<file path="src/rtl/branch_predict_unit_if.sv">
// Fetch-lookup and execute-resolve signal bundle for branch_predict_unit.
// The core-side (master) drives PCs and resolve data; the unit (slave) returns predictions.
interface branch_predict_unit_if #(
  parameter int unsigned STAT_W = 32
);
  logic [31:0]       lk_pc;
  logic              pred_taken;
  logic [31:0]       pred_target;
  logic              res_valid;
  logic [31:0]       res_pc;
  logic [2:0]        res_funct3;
  logic [31:0]       res_rs1;
  logic [31:0]       res_rs2;
  logic [31:0]       res_target;
  logic              res_pred_taken;
  logic [31:0]       res_pred_target;
  logic              mispredict;
  logic [31:0]       redirect_pc;
  logic              res_illegal;
  logic [STAT_W-1:0] n_branches;
  logic [STAT_W-1:0] n_mispredicts;

  modport master (
    output lk_pc, res_valid, res_pc, res_funct3, res_rs1, res_rs2, res_target,
           res_pred_taken, res_pred_target,
    input  pred_taken, pred_target, mispredict, redirect_pc, res_illegal,
           n_branches, n_mispredicts
  );

  modport slave (
    input  lk_pc, res_valid, res_pc, res_funct3, res_rs1, res_rs2, res_target,
           res_pred_taken, res_pred_target,
    output pred_taken, pred_target, mispredict, redirect_pc, res_illegal,
           n_branches, n_mispredicts
  );
endinterface

</file>
<file path="src/rtl/branch_predict_unit.sv">
// Direct-mapped branch target table with saturating counters, RV32I branch resolution,
// misprediction detection and saturating performance counters.
module branch_predict_unit #(
  parameter int unsigned ENTRIES = 16,
  parameter int unsigned CNT_W   = 2,
  parameter int unsigned TAG_W   = 8,
  parameter int unsigned STAT_W  = 32
) (
  input logic                  clk,
  input logic                  rst,
  branch_predict_unit_if.slave bus
);
  localparam int unsigned IDX_W  = $clog2(ENTRIES);
  localparam int unsigned TAG_LO = IDX_W + 2;
  localparam int unsigned TAG_HI = TAG_LO + TAG_W - 1;

  localparam logic [CNT_W-1:0] CNT_MAX     = '1;
  localparam logic [CNT_W-1:0] CNT_WEAK_T  = CNT_W'(2 ** (CNT_W - 1));
  localparam logic [CNT_W-1:0] CNT_WEAK_NT = CNT_WEAK_T - CNT_W'(1);

  logic [ENTRIES-1:0] valid_q;
  logic [TAG_W-1:0]   tag_q    [ENTRIES];
  logic [31:0]        target_q [ENTRIES];
  logic [CNT_W-1:0]   cnt_q    [ENTRIES];

  logic              mispredict_q;
  logic              illegal_q;
  logic [31:0]       redirect_q;
  logic [STAT_W-1:0] n_branches_q;
  logic [STAT_W-1:0] n_mispredicts_q;

  // Low two PC bits and bits above the tag never take part in indexing or matching.
  logic unused_pc_bits;
  assign unused_pc_bits = ^{bus.lk_pc, bus.res_pc};

  // ---------------------------------------------------------------------------------------------
  // Lookup: pure read of the registered table, no bypass from a same-cycle update.
  // ---------------------------------------------------------------------------------------------
  logic [IDX_W-1:0] lk_idx;
  logic [TAG_W-1:0] lk_tag;
  logic             lk_hit;

  assign lk_idx = bus.lk_pc[IDX_W+1:2];
  assign lk_tag = bus.lk_pc[TAG_HI:TAG_LO];
  assign lk_hit = valid_q[lk_idx] && (tag_q[lk_idx] == lk_tag);

  assign bus.pred_taken  = lk_hit && cnt_q[lk_idx][CNT_W-1];
  assign bus.pred_target = bus.pred_taken ? target_q[lk_idx] : bus.lk_pc + 32'd4;

  // ---------------------------------------------------------------------------------------------
  // Resolve
  // ---------------------------------------------------------------------------------------------
  logic [IDX_W-1:0] res_idx;
  logic [TAG_W-1:0] res_tag;
  logic             res_hit;
  logic [CNT_W-1:0] res_cnt;
  logic             res_taken;
  logic             res_legal;
  logic [31:0]      res_next;
  logic             res_mispred;
  logic             res_update;
  logic [CNT_W-1:0] cnt_new;

  assign res_idx = bus.res_pc[IDX_W+1:2];
  assign res_tag = bus.res_pc[TAG_HI:TAG_LO];
  assign res_hit = valid_q[res_idx] && (tag_q[res_idx] == res_tag);
  assign res_cnt = cnt_q[res_idx];

  always_comb begin
    res_taken = 1'b0;
    res_legal = 1'b1;
    case (bus.res_funct3)
      3'b000:  res_taken = (bus.res_rs1 == bus.res_rs2);
      3'b001:  res_taken = (bus.res_rs1 != bus.res_rs2);
      3'b100:  res_taken = ($signed(bus.res_rs1) <  $signed(bus.res_rs2));
      3'b101:  res_taken = ($signed(bus.res_rs1) >= $signed(bus.res_rs2));
      3'b110:  res_taken = (bus.res_rs1 <  bus.res_rs2);
      3'b111:  res_taken = (bus.res_rs1 >= bus.res_rs2);
      default: res_legal = 1'b0;
    endcase
  end

  assign res_next    = res_taken ? bus.res_target : bus.res_pc + 32'd4;
  assign res_mispred = (res_taken != bus.res_pred_taken) ||
                       (res_taken && (bus.res_target != bus.res_pred_target));
  assign res_update  = bus.res_valid && res_legal;

  // A miss allocates at the weak state matching the outcome; a hit steps and saturates.
  always_comb begin
    cnt_new = res_taken ? CNT_WEAK_T : CNT_WEAK_NT;
    if (res_hit) begin
      if (res_taken) begin
        cnt_new = (res_cnt == CNT_MAX) ? res_cnt : res_cnt + CNT_W'(1);
      end else begin
        cnt_new = (res_cnt == '0) ? res_cnt : res_cnt - CNT_W'(1);
      end
    end
  end

  // ---------------------------------------------------------------------------------------------
  // State
  // ---------------------------------------------------------------------------------------------
  always_ff @(posedge clk) begin
    if (!rst) begin
      valid_q <= '0;
      for (int i = 0; i < int'(ENTRIES); i++) begin
        tag_q[i]    <= '0;
        target_q[i] <= '0;
        cnt_q[i]    <= '0;
      end
      mispredict_q    <= 1'b0;
      illegal_q       <= 1'b0;
      redirect_q      <= '0;
      n_branches_q    <= '0;
      n_mispredicts_q <= '0;
    end else begin
      mispredict_q <= res_update && res_mispred;
      illegal_q    <= bus.res_valid && !res_legal;
      if (res_update) begin
        redirect_q       <= res_next;
        valid_q[res_idx] <= 1'b1;
        tag_q[res_idx]   <= res_tag;
        cnt_q[res_idx]   <= cnt_new;
        if (res_taken || !res_hit) begin
          target_q[res_idx] <= bus.res_target;
        end
        if (n_branches_q != '1) begin
          n_branches_q <= n_branches_q + STAT_W'(1);
        end
        if (res_mispred && (n_mispredicts_q != '1)) begin
          n_mispredicts_q <= n_mispredicts_q + STAT_W'(1);
        end
      end
    end
  end

  assign bus.mispredict    = mispredict_q;
  assign bus.res_illegal   = illegal_q;
  assign bus.redirect_pc   = redirect_q;
  assign bus.n_branches    = n_branches_q;
  assign bus.n_mispredicts = n_mispredicts_q;

endmodule

</file>
<file path="src/flat_wrapper.sv">
// flat-port wrapper written by rule: the top's interface ports become plain ports
module branch_predict_unit_flat 
#(
  parameter int unsigned ENTRIES = 16,
  parameter int unsigned CNT_W   = 2,
  parameter int unsigned TAG_W   = 8,
  parameter int unsigned STAT_W  = 32
)
  (clk, rst, bus_lk_pc, bus_res_valid, bus_res_pc, bus_res_funct3, bus_res_rs1, bus_res_rs2, bus_res_target, bus_res_pred_taken, bus_res_pred_target, bus_pred_taken, bus_pred_target, bus_mispredict, bus_redirect_pc, bus_res_illegal, bus_n_branches, bus_n_mispredicts);
  branch_predict_unit_if #(.STAT_W(STAT_W)) bus_i ();
  input logic clk;
  input logic rst;
  input wire logic [$bits(bus_i.lk_pc)-1:0] bus_lk_pc;
  input wire logic [$bits(bus_i.res_valid)-1:0] bus_res_valid;
  input wire logic [$bits(bus_i.res_pc)-1:0] bus_res_pc;
  input wire logic [$bits(bus_i.res_funct3)-1:0] bus_res_funct3;
  input wire logic [$bits(bus_i.res_rs1)-1:0] bus_res_rs1;
  input wire logic [$bits(bus_i.res_rs2)-1:0] bus_res_rs2;
  input wire logic [$bits(bus_i.res_target)-1:0] bus_res_target;
  input wire logic [$bits(bus_i.res_pred_taken)-1:0] bus_res_pred_taken;
  input wire logic [$bits(bus_i.res_pred_target)-1:0] bus_res_pred_target;
  output wire logic [$bits(bus_i.pred_taken)-1:0] bus_pred_taken;
  output wire logic [$bits(bus_i.pred_target)-1:0] bus_pred_target;
  output wire logic [$bits(bus_i.mispredict)-1:0] bus_mispredict;
  output wire logic [$bits(bus_i.redirect_pc)-1:0] bus_redirect_pc;
  output wire logic [$bits(bus_i.res_illegal)-1:0] bus_res_illegal;
  output wire logic [$bits(bus_i.n_branches)-1:0] bus_n_branches;
  output wire logic [$bits(bus_i.n_mispredicts)-1:0] bus_n_mispredicts;
  assign bus_i.lk_pc = bus_lk_pc;
  assign bus_i.res_valid = bus_res_valid;
  assign bus_i.res_pc = bus_res_pc;
  assign bus_i.res_funct3 = bus_res_funct3;
  assign bus_i.res_rs1 = bus_res_rs1;
  assign bus_i.res_rs2 = bus_res_rs2;
  assign bus_i.res_target = bus_res_target;
  assign bus_i.res_pred_taken = bus_res_pred_taken;
  assign bus_i.res_pred_target = bus_res_pred_target;
  assign bus_pred_taken = bus_i.pred_taken;
  assign bus_pred_target = bus_i.pred_target;
  assign bus_mispredict = bus_i.mispredict;
  assign bus_redirect_pc = bus_i.redirect_pc;
  assign bus_res_illegal = bus_i.res_illegal;
  assign bus_n_branches = bus_i.n_branches;
  assign bus_n_mispredicts = bus_i.n_mispredicts;
  branch_predict_unit #(.ENTRIES(ENTRIES), .CNT_W(CNT_W), .TAG_W(TAG_W), .STAT_W(STAT_W)) u_core (.clk(clk), .rst(rst), .bus(bus_i));
endmodule
</file>
<file path="config.mk">
export PLATFORM = asap7
export DESIGN_NAME = branch_predict_unit_flat
export DESIGN_NICKNAME = d
export VERILOG_FILES = /design/src/rtl/branch_predict_unit_if.sv /design/src/rtl/branch_predict_unit.sv /design/src/flat_wrapper.sv
export SDC_FILE = /design/constraint.sdc
export NUM_CORES = 2
export LEC_CHECK = 0
export BUFFER_PORTS_ARGS = -buffer_cell BUFx2_ASAP7_75t_R
export CORE_MARGIN = 1
export CORE_UTILIZATION = 39
export CORNER = TC
export CTS_CLUSTER_SIZE = 14
export DETAILED_ROUTE_END_ITERATION = 10
export GPL_TIMING_DRIVEN = 0
export SLEW_MARGIN = 10
export SYNTH_ARGS = -nofsm -noshare
export SYNTH_HDL_FRONTEND = slang
export SYNTH_SLANG_ARGS = --single-unit
</file>
<file path="constraint.sdc">
# times in ps, capacitances in fF
create_clock -name clk -period 1230 [get_ports clk]
set_input_delay 246 -clock clk [delete_from_list [all_inputs] [get_ports clk]]
set_output_delay 246 -clock clk [all_outputs]
set_load 0.5 [all_outputs]
</file>
<file path="asap7_excerpts/config.mk">
# From asap7/config.mk (excerpt)
# The design's config.mk overrides what is set with ?=.
export DONT_USE_CELLS          = *x1p*_ASAP7* *xp*_ASAP7*
export DONT_USE_CELLS          += SDF* ICG*
export IO_PLACER_H             ?= M4
export IO_PLACER_V             ?= M5
export PLACE_DENSITY ?= 0.60
export MIN_ROUTING_LAYER       ?= M2
export MIN_CLK_ROUTING_LAYER   ?= M4
export MAX_ROUTING_LAYER       ?= M7
</file>
<file path="asap7_excerpts/tech.lef">
# From asap7/lef/asap7_tech_1x_201209.lef (excerpt)
LAYER M1
  TYPE ROUTING ;
  DIRECTION VERTICAL ;
  PITCH 0.036 ;
  WIDTH 0.018 ;
END M1
LAYER M2
  TYPE ROUTING ;
  DIRECTION HORIZONTAL ;
  WIDTH 0.018 ;
  PITCH 0.045 0.036 ;
END M2
LAYER M3
  TYPE ROUTING ;
  DIRECTION VERTICAL ;
  PITCH 0.036 ;
  WIDTH 0.018 ;
END M3
LAYER M4
  TYPE ROUTING ;
  DIRECTION HORIZONTAL ;
  PITCH 0.048 ;
  WIDTH 0.024 ;
END M4
LAYER M5
  TYPE ROUTING ;
  DIRECTION VERTICAL ;
  PITCH 0.048 ;
  WIDTH 0.024 ;
END M5
LAYER M6
  TYPE ROUTING ;
  DIRECTION HORIZONTAL ;
  PITCH 0.064 ;
  WIDTH 0.032 ;
END M6
LAYER M7
  TYPE ROUTING ;
  DIRECTION VERTICAL ;
  PITCH 0.064 ;
  WIDTH 0.032 ;
  TYPE ROUTING ;
  DIRECTION VERTICAL ;
END M7
# From asap7/lef/asap7sc7p5t_28_R_1x_220121a.lef (excerpt)
SITE asap7sc7p5t
  CLASS CORE ;
  SIZE 0.054 BY 0.270 ;
END asap7sc7p5t
</file>
<file path="asap7_excerpts/setRC.tcl">
# From asap7/setRC.tcl (excerpt)
# Resistance in kohm and capacitance in fF, per um of wire. Final timing uses extracted values instead.
set_layer_rc -layer M2 -resistance 4.62311E-02 -capacitance 1.84542E-01
set_layer_rc -layer M3 -resistance 3.63251E-02 -capacitance 1.53955E-01
set_layer_rc -layer M4 -resistance 2.03083E-02 -capacitance 1.89434E-01
set_layer_rc -layer M5 -resistance 1.93005E-02 -capacitance 1.71593E-01
set_layer_rc -layer M6 -resistance 1.18619E-02 -capacitance 1.76146E-01
set_layer_rc -layer M7 -resistance 1.25311E-02 -capacitance 1.47030E-01
set_wire_rc -signal -resistance 3.23151E-02 -capacitance 1.73323E-01
set_wire_rc -clock -resistance 5.13971E-02 -capacitance 1.44549E-01
</file>
<file path="asap7_excerpts/cells.lib">
/* An excerpt, not the whole library; the values are those that the flow read. It holds, for a
   selection of cell families, the type with the most instances after synthesis. It also covers part
   of the worst setup path after synthesis. Delay tables are given for some arcs of that path.
   Further tables are examples, with their first few index points only. All files have the units and
   conditions of the first. Other cells, attributes and tables are omitted. */
/* asap7/lib/NLDM/asap7sc7p5t_INVBUF_RVT_TT_nldm_220122.lib.gz */
library (asap7sc7p5t_INVBUF_RVT_TT_nldm_211120) {
  delay_model : table_lookup;
  capacitive_load_unit (1,ff);
  leakage_power_unit : "1pW";
  time_unit : "1ps";
  voltage_unit : "1V";
  input_threshold_pct_fall : 50;
  input_threshold_pct_rise : 50;
  nom_temperature : 25;
  nom_voltage : 0.7;
  output_threshold_pct_fall : 50;
  output_threshold_pct_rise : 50;
  slew_lower_threshold_pct_fall : 10;
  slew_lower_threshold_pct_rise : 10;
  slew_upper_threshold_pct_fall : 90;
  slew_upper_threshold_pct_rise : 90;
  operating_conditions (PVT_0P7V_25C) {
    process : 1;
    temperature : 25;
    voltage : 0.7;
  }
  lu_table_template (delay_template_7x7_x1) {
    variable_1 : input_net_transition;
    variable_2 : total_output_net_capacitance;
  }
  cell (BUFx3_ASAP7_75t_R) {
    area : 0.08748;
    pin (Y) {
      direction : output;
      function : "A";
      max_capacitance : 92.16;
      timing () {
        related_pin : "A";
        timing_sense : positive_unate;
        timing_type : combinational;
        cell_rise (delay_template_7x7_x1) {
          index_1 ("5, 10, 20, 40, 80, 160, 320");
          index_2 ("1.44, 2.88, 5.76, 11.52, 23.04, 46.08, 92.16");
          values ( \
            "15.3359, 17.743, 21.9643, 29.8402, 45.2127, 75.7325, 136.685", \
            "17.108, 19.5031, 23.7218, 31.6066, 46.9681, 77.5072, 138.462", \
            "20.3993, 22.7706, 26.961, 34.7612, 50.1283, 80.6707, 141.619", \
            "25.6271, 28.069, 32.3295, 40.228, 55.5787, 85.9752, 146.954", \
            "32.6833, 35.2581, 39.5581, 47.4627, 62.842, 93.3083, 154.336", \
            "41.9449, 44.8229, 49.3642, 57.2867, 72.6131, 103.187, 164.469", \
            "53.6869, 56.99, 62.0785, 70.2437, 85.4655, 115.86, 176.886" \
          );
        }
      }
    }
    pin (A) {
      direction : input;
      capacitance : 0.62959;
    }
  }
  cell (INVx1_ASAP7_75t_R) {
    area : 0.04374;
    leakage_power () {
      value : 51.1588;
    }
    pin (Y) {
      direction : output;
      function : "!A";
      max_capacitance : 46.08;
    }
    pin (A) {
      direction : input;
      capacitance : 0.619928;
    }
  }
}
/* asap7/lib/NLDM/asap7sc7p5t_SEQ_RVT_TT_nldm_220123.lib */
library (asap7sc7p5t_SEQ_RVT_TT_nldm_220123) {
  power_lut_template (passive_power_template_7x1) {
    variable_1 : input_transition_time;
  }
  cell (DFFHQNx1_ASAP7_75t_R) {
    area : 0.2916;
    leakage_power () {
      value : 229.737;
    }
    pin (QN) {
      direction : output;
      function : "IQN";
      max_capacitance : 46.08;
    }
    pin (CLK) {
      direction : input;
      capacitance : 0.474736;
      internal_power () {
        when : "(!D * !QN)";
        fall_power (passive_power_template_7x1) {
          index_1 ("5, 10");
          values ( \
            "0.573837, 0.570405" \
          );
        }
      }
    }
    pin (D) {
      direction : input;
      capacitance : 0.558822;
    }
    ff (IQN,IQNN) {
      clocked_on : "CLK";
      next_state : "!D";
    }
  }
}
/* asap7/lib/NLDM/asap7sc7p5t_SIMPLE_RVT_TT_nldm_211120.lib.gz */
library (asap7sc7p5t_SIMPLE_RVT_TT_nldm_211120) {
  lu_table_template (delay_template_7x7_x1) {
    variable_1 : input_net_transition;
    variable_2 : total_output_net_capacitance;
  }
  cell (AND3x1_ASAP7_75t_R) {
    area : 0.08748;
    leakage_power () {
      value : 100.76;
    }
    pin (Y) {
      direction : output;
      function : "(A * B * C)";
      max_capacitance : 46.08;
    }
    pin (A) {
      direction : input;
      capacitance : 0.589755;
    }
    pin (B) {
      direction : input;
      capacitance : 0.553015;
    }
    pin (C) {
      direction : input;
      capacitance : 0.55229;
    }
  }
  cell (AND4x1_ASAP7_75t_R) {
    area : 0.10206;
    pin (Y) {
      direction : output;
      function : "(A * B * C * D)";
      max_capacitance : 46.08;
      timing () {
        related_pin : "D";
        timing_sense : positive_unate;
        timing_type : combinational;
        cell_rise (delay_template_7x7_x1) {
          index_1 ("5, 10, 20, 40, 80, 160, 320");
          index_2 ("0.72, 1.44, 2.88, 5.76, 11.52, 23.04, 46.08");
          values ( \
            "29.5886, 33.749, 40.7354, 53.0173, 76.1411, 121.677, 212.504", \
            "30.4969, 34.6569, 41.6379, 53.9234, 77.0467, 122.586, 213.414", \
            "32.0554, 36.2086, 43.1849, 55.4628, 78.6047, 124.145, 214.974", \
            "34.6562, 38.8643, 45.865, 58.1706, 81.3226, 126.866, 217.701", \
            "38.5655, 42.8539, 50.0161, 62.5208, 85.8363, 131.424, 222.226", \
            "44.3207, 48.7929, 56.1568, 68.806, 92.2608, 138.17, 229.015", \
            "52.2976, 57.1565, 64.9363, 77.9742, 101.703, 147.589, 238.849" \
          );
        }
      }
    }
    pin (A) {
      direction : input;
      capacitance : 0.59462;
    }
    pin (B) {
      direction : input;
      capacitance : 0.552521;
    }
    pin (C) {
      direction : input;
      capacitance : 0.549304;
    }
    pin (D) {
      direction : input;
      capacitance : 0.567779;
    }
  }
  cell (NAND2x1_ASAP7_75t_R) {
    area : 0.08748;
    pin (Y) {
      direction : output;
      function : "(!A) + (!B)";
      max_capacitance : 46.08;
      timing () {
        related_pin : "B";
        timing_sense : negative_unate;
        timing_type : combinational;
        cell_fall (delay_template_7x7_x1) {
          index_1 ("5, 10, 20, 40, 80, 160, 320");
          index_2 ("0.72, 1.44, 2.88, 5.76, 11.52, 23.04, 46.08");
          values ( \
            "6.5223, 8.65977, 12.8212, 21.0656, 37.5115, 70.413, 136.198", \
            "8.14373, 10.2745, 14.4145, 22.6994, 39.1016, 72.107, 137.834", \
            "10.2158, 13.1088, 17.7457, 25.9856, 42.3784, 75.3163, 141.036", \
            "12.9037, 16.8992, 23.1671, 32.7547, 49.335, 82.1571, 147.899", \
            "15.9811, 21.3879, 30.0204, 43.0511, 62.8081, 95.4389, 161.352", \
            "19.2702, 26.6206, 38.4652, 56.308, 82.4591, 122.475, 188.335", \
            "21.6028, 31.7518, 47.6553, 72.2157, 108.6, 161.703, 241.635" \
          );
        }
      }
    }
    pin (A) {
      direction : input;
      capacitance : 0.990183;
    }
    pin (B) {
      direction : input;
      capacitance : 0.990331;
    }
  }
  cell (OR3x1_ASAP7_75t_R) {
    area : 0.08748;
    leakage_power () {
      value : 98.7865;
    }
    pin (Y) {
      direction : output;
      function : "(A) + (B) + (C)";
      max_capacitance : 46.08;
    }
    pin (A) {
      direction : input;
      capacitance : 0.591509;
    }
    pin (B) {
      direction : input;
      capacitance : 0.553062;
    }
    pin (C) {
      direction : input;
      capacitance : 0.553348;
    }
  }
}
</file>
# After elaboration in Yosys (flattened, before gate mapping)
# Memories as Yosys holds them, arrays and structs flattened.
# Index checks and enable logic that the tools add are counted.
word_totals:
  ff_bits: 114
  ram_bits: 672
  inputBits: 199
  output_inout_bits: 131
  word_cells: 90
  n_memories: 3
op_classes:
  addsub: 6
  n_lt_le_gt_ge: 7
  n_eq_ne: 14
  muxes: 32
  bitwise: 1
  reduce_logical: 21
mem_list:
  columns: ["memory", "depth", "word_bits", "read_ports", "rd_ports_with_merged_regs", "wr", "line", "rtl"]
  rows:
  - ["u_core.target_q", 16, 32, 1, 0, 16, "branch_predict_unit.sv:23", "logic [31:0] target_q [ENTRIES];"]
  - ["u_core.tag_q", 16, 8, 2, 0, 16, "branch_predict_unit.sv:22", "logic [TAG_W-1:0] tag_q [ENTRIES];"]
  - ["u_core.cnt_q", 16, 2, 2, 0, 16, "branch_predict_unit.sv:24", "logic [CNT_W-1:0] cnt_q [ENTRIES];"]
op_table:
  columns: ["op", "n"]
  rows:
  - ["32-bit 2-to-1 mux", 3]
  - ["32-bit by 1-bit adder with 32-bit output, second input constant", 2]
  - ["32-bit by 3-bit adder with 32-bit output, second input constant", 2]
  - ["32-bit >= comparator", 2]
  - ["32-bit < comparator", 2]
  - ["32-bit inequality test", 2]
  - ["32-bit inequality test, second input constant", 2]
  - ["32-bit == test", 1]
  - ["32-bit OR reduction", 1]
  - ["8-bit == test", 2]
  - ["16-bit OR", 1]
  - ["1-bit 2-to-1 mux", 15]
  - ["3-bit == test, second input constant", 4]
  - ["2-bit 2-to-1 mux", 6]
  - ["4-bit 2-to-1 mux", 3]
  - ["4-bit by 5-bit < comparator with 1-bit output, second input constant", 2]
  - ["1-bit logical AND", 9]
  - ["1-bit binary-select mux with 4-bit select", 2]
  - ["8-bit 2-to-1 mux", 1]
  - ["8-bit OR reduction", 1]
  - ["1-bit case mux with 6 select lines", 1]
  - ["6-bit OR reduction", 1]
  - ["1-bit demux with 4-bit select", 1]
  - ["4-bit by 1-bit >= comparator with 1-bit output, second input constant", 1]
  - ["11 further kinds", 14]

# Logic depth before layout (Yosys ltp)
depth:
  word_depth: 11
  depth_mapped: 15
  ltp_nobuf: 11

# Worst setup path after synthesis
# OpenSTA, ideal clock, no wires.
synth_path:
  path_type: "input to output"
  startpoint: "in bus_lk_pc[2]"
  endpoint: "out bus_pred_target[31]"
  arrival_time_ps: 663.1
  required_time_ps: 984.0
  path_slack_ps: 320.9
  path_stages: 12
  path_buffers: 1
  path_cell_list: "BUFx3 AND5x2 AND5x1 AND5x1 AND5x2 AND4x1 AND3x1 AND3x1 AND3x1 NAND2x1 XNOR2x1 OA21x2"
synth_between:
  elab_chain_cells: 5
  elab_cells_between_ends: 10
  cone_classes: "1 x add/sub; 1 x eq/ne; 3 x mux; 2 x reduce/logical; 3 x memory"
synth_lines:
  columns: ["element", "line", "rtl"]
  rows:
  - ["from (decl)", "flat_wrapper.sv:13", "input wire logic [$bits(bus_i.lk_pc)-1:0] bus_lk_pc;"]
  - ["memory 16 x 8 bit or 1-bit binary-select mux with 4-bit select (tied branches)", null, null]
  - ["8-bit == test or 1-bit 2-to-1 mux (tied branches)", "branch_predict_unit.sv:45", "assign lk_hit = valid_q[lk_idx] && (tag_q[lk_idx] == lk_tag);"]
  - ["1-bit logical AND", "branch_predict_unit.sv:45", null]
  - ["1-bit logical AND", "branch_predict_unit.sv:47", "assign bus.pred_taken = lk_hit && cnt_q[lk_idx][CNT_W-1];"]
  - ["32-bit 2-to-1 mux (*)", "branch_predict_unit.sv:48", "assign bus.pred_target = bus.pred_taken ? target_q[lk_idx] : bus.lk_pc + 32'd4;"]
  - ["to (decl)", "flat_wrapper.sv:23", "output wire logic [$bits(bus_i.pred_target)-1:0] bus_pred_target;"]
# Mark *: on every way between the ends. The rest lies on a longest branch, timed or not. The select of a mux whose other input is x is not followed.

# Worst setup path in the final report
layout_path:
  startpoint: "in bus_lk_pc[2]"
  endpoint: "out bus_pred_target[4]"
# Same word-level chain as after synthesis.

# Use of the excerpt's cells after synthesis
synth_cells_by_type:
  columns: ["cell", "n", "area_um2"]
  rows:
  - ["DFFHQNx1", 786, 229.198]
  - ["INVx1", 559, 24.451]
  - ["OR3x1", 519, 45.402]
  - ["AND3x1", 493, 43.128]
  - ["NAND2x1", 399, 34.905]
  - ["BUFx3", 52, 4.549]
  - ["AND4x1", 39, 3.980]
  - ["other types (37)", 2344, 247.466]
  - ["total", 5191, 633.078]

# Worst setup path after synthesis, arc by arc
# OpenSTA, ideal clock, no wires.
synth_path_start:
  path_type: "input to output"
  port_arrival_ps: 246.0
synth_path_arcs:
  columns: ["cell", "pins", "edges", "input_transition_ps", "fanout", "output_load_fF", "cell_delay_ps"]
  rows:
  - ["BUFx3", "A->Y", "rise->rise", 0.0, 8, 4.82, 18.8]
  - ["AND5x2", "A->Y", "rise->rise", 18.3, 4, 3.02, 37.8]
  - ["AND5x1", "E->Y", "rise->rise", 23.5, 4, 3.02, 52.4]
  - ["AND5x1", "E->Y", "rise->rise", 36.1, 3, 2.90, 53.5]
  - ["AND5x2", "E->Y", "rise->rise", 35.1, 5, 3.17, 49.1]
  - ["AND4x1", "D->Y", "rise->rise", 24.2, 3, 2.51, 42.0]
  - ["AND3x1", "C->Y", "rise->rise", 29.9, 3, 2.51, 36.1]
  - ["AND3x1", "C->Y", "rise->rise", 28.0, 3, 2.51, 35.8]
  - ["AND3x1", "C->Y", "rise->rise", 28.0, 2, 1.96, 33.3]
  - ["NAND2x1", "B->Y", "rise->fall", 23.4, 1, 1.52, 14.0]
  - ["XNOR2x1", "B->Y", "fall->fall", 16.3, 1, 0.58, 21.0]
  - ["OA21x2", "A2->Y", "fall->fall", 11.6, 1, 0.50, 23.4]
synth_capture:
  arrival_time_ps: 663.1
  required_time_ps: 984.0
  path_slack_ps: 320.9

==> reports/qor.yml <==
outcome:
  outcome: "finished clean"
critical_path:
  critPathLaunch: "bus_lk_pc[2]"
  end_kind: "output pin"
  crit_top_cell: "BUFx2"
  cp.depth: 15
  r2r.worst_path.cells: 11
  cp_data_arrival_time_ps: 791
  r2r_start: "u_core.bus.n_mispredicts[3]"
  ff2ff_setup_slack_ps: 678
  crit_required_ps: 984
  start_kind: "input pin"
  crit_type: "input pin to output pin"
  cpMaxStageDelayCell: "OR5x1"
  path_buf_inv: 6
  crit_path_max_fanout: 10
  path_cells: "BUFx3 -> BUFx2 -> BUFx2 -> NAND2x1 -> OA211x2 -> OR3x1 -> AND3x1 -> NOR2x1 -> OAI22x1 -> AO21x1 -> OR5x1 -> INVx1 -> BUFx2 -> OA21x2 -> BUFx2"
  max_stage_delay_ps: 73
  crit_family: "buffers and inverters"
  endpoint: "bus_pred_target[4]"
  reg2reg_to: "u_core.bus.n_mispredicts[10]"
synth:
  yosys_warnings: 1
  synth-xor-area-share_pct: 3.25
  synth_cell_types: 44
  syn_nets: 5390
  mappedNetlistArea_um2: 633
  ys.flop_type: "DFFHQNx1"
  syn_area_per_cell_um2: 0.122
  synth.top_cell.area_share_pct: 36.2
  synth-seq-cells: 786
  syn_inst: 5191
  synth_compound_area_share_pct: 25.3
  synthTopCellsByArea: "DFFHQNx1 36%, OAI21x1 7.7%, OA211x2 7.3%, OR3x1 7.2%, AND3x1 6.8%"
  synth-simple-area-share_pct: 24.7
  synth_adder_area_share_pct: 0.415
  ys_async_sr_fraction_pct: 0
  synth_comb_area_leader: "compound AO/OA/AOI/OAI gates"
  ys_seq_area_share_pct: 36.2
  yosysTopAreaCell: "DFFHQNx1"
route:
  routed_wl_um: 22700
  viasPerCell: 8.95
  routed-via-count: 53100
  dr.pass1.iters: 4
  top_layer_used: "M7"
  antenna_left: 0
  wl_m3_um: 11000
  drcViolationCount: 0
  wl_per_cell_um: 3.82
  drtIter0Drc: 1470
  drt-m2-wl_um: 8230
  dr_wl_m4_um: 2650
hold_path:
  min_path_type: "register to register"
floorplanning:
  die-area_um2: 1790
  core-area_um2: 1610
  ioPinCount: 330
  die_h_um: 42.3
  initial_core_util_pct: 39.4
  rows: 148
  die_x_um: 42.3
job:
  maxCapViolations: 0
sta:
  rsz0062_at_grt: "no"
  max-slew-margin-rel_pct: 44.0
  setup_violations: 0
  tightestPinTransition_ps: 179
  skew_ps: 11.9
  fin_crit_ps: 1037
  hold_viol_final: 0
  drv_slew: 0
  worst_slack_ps: 193
  period_share_pct: 84.3
  fin_setup_tns_ps: 0
  whs_ps: 58.3
  fmax_mhz: 964
clock_network:
  cts_max_path_buffers: 3
  cts-root-buf: "BUFx8"
  cts_tree: "done"
  clock_latency_ps: 107
  cts_buffers: 66
  cts_hold_buf: 0
  h-tree-depth: 3
  cts_setup_buffers: 0
  cts_sinks: 786
  path_clk_slew_ps: 13
  cts_resized: 0
finish:
  final_cells: 5934
  fillCellCount: 8263
  area_delta_synth_final_pct: 8.63
  drive_above_1_share_pct: 30.8
  num_antenna_cells: 0
  finalNetCount: 5757
pwr:
  power_mw: 1.70
  p_comb_share_pct: 15.1
  irDropWorstVdd_v: 0.00124
  clkPwrFrac_pct: 38.7
  power_leakage_nw: 661
  power.switching_mw: 0.461
  seq_power_share_pct: 46.2
  power_density_nw_per_um2: 2470
  internal-power_mw: 1.23
  p_sw_share_pct: 27.2
placed_design:
  dp_slack_ps: 208
  io_buffers: 299
  gp_congestion: 0.626
  place_inst: 5861
  hpwlAfterDp_um: 17400
global_route:
  grtUsageTotal_pct: 14.5
  grt_pass1_vias: 44700
  grt_start_max_net_pins: 15
  grt_pass1_wl_um: 30800
  overflow: 0
## final cells by class
| class | count | area [um^2] | area share (%) |
|---|---|---|---|
| inverter | 559 | 24.5 | 3.56 |
| multi-input combinational | 3367 | 340 | 49.4 |
| clock buffer | 67 | 20.2 | 2.93 |
| timing repair buffer | 299 | 21.8 | 3.17 |
| sequential | 786 | 229 | 33.3 |
| clock inverter | 6 | 1.84 | 0.267 |
| buffer | 479 | 39.7 | 5.78 |
| tap | 371 | 10.8 | 1.57 |
## layer usage
layer | vias to the layer above | GRT usage (%)
M7 | - | 0.0706
M2 | 29800 | 33.5
M5 | 17 | 3.13
M3 | 4180 | 29.8
M6 | 6 | 0.0240
M4 | 588 | 4.16
M1 | 18500 | -
## power by group through the flow
stage,Sequential (mW),Clock [mW],Combinational [mW]
4_1_cts,0.784,0.652,0.252
2_1_floorplan,0.804,0,0.179
3_3_place_gp,0.805,0,0.250
3_5_place_dp,0.805,0,0.251
5_1_grt,0.783,0.678,0.262
6_report,0.783,0.657,0.256
## state kept, by name, summed over array words and instances (netlist names)
name,flops
u_core.valid_q,16
u_core.target_q,512
u_core.tag_q,128
u_core.bus.mispredict,1
u_core.bus.redirect_pc,32
u_core.bus.n_branches,32
u_core.bus.n_mispredicts,32
u_core.bus.res_illegal,1
u_core.cnt_q,32
## synth_stat cells, types with 25 or more instances
| cell type | instances |
|---|---|
| AND2x2 | 137 |
| AND3x1 | 493 |
| AND4x1 | 39 |
| AO21x1 | 460 |
| AO21x2 | 32 |
| BUFx2 | 378 |
| BUFx3 | 52 |
| BUFx6f | 25 |
| DFFHQNx1 | 786 |
| INVx1 | 559 |
| NAND2x1 | 399 |
| NOR2x1 | 40 |
| OA211x2 | 394 |
| OA21x2 | 95 |
| OAI21x1 | 417 |
| OR2x2 | 27 |
| OR3x1 | 519 |
| OR4x1 | 25 |
| XNOR2x2 | 86 |
| XOR2x2 | 40 |
## cells in the final DEF, fill, tap and decap left out, drive strengths merged
master and count:
OA22 1, OR2 32, NOR2 50, OA211 394
XNOR2 88, AOI21 10, AO21 492, XOR2 40
OA21 95, AND5 18, MAJ 20, AO222 1
AO32 3, AO31 4, OAI21 417, OR5 16
NOR3 5, DFFHQN 786, AND2 137, OR4 25
BUF 845, AND3 494, AOI22 1, AOI221 4
CKINVDC 4, NAND2 399, OR3 519, AO221 20
AO22 18, AOI211 2, OA31 3, OAI22 17
AND4 42, INV 561
## logic make-up after synthesis
group | Yosys count
flip-flops | 786
adder cells (fa/ha/maj) | 20
AO/OA/AOI/OAI | 1482
AND/OR/NAND/NOR | 1737
XOR/XNOR | 128
buffers and inverters | 1038
## per-stage QoR
stage	util, %	instance area [um^2]
CTS	42.8	688
floorplan	-	633
finish	42.8	688
global placement	41.4	666
detailed placement	41.4	666
global route	42.8	688
## worst min path at each step
stage | from | end | slack (ps) | cells past startpoint
after floorplan | u_core.bus.n_branches[31] | u_core.bus.n_branches[31] | 54 | 1
after global placement | u_core.valid_q[10] | u_core.valid_q[10] | 58 | 1
after detailed placement | u_core.valid_q[10] | u_core.valid_q[10] | 58 | 1
after CTS | u_core.valid_q[7] | u_core.valid_q[7] | 58 | 1
after global routing | u_core.bus.n_branches[31] | u_core.bus.n_branches[31] | 59 | 1
final | u_core.bus.n_branches[31] | u_core.bus.n_branches[31] | 58 | 1
Power figures use the tool's default switching activity.
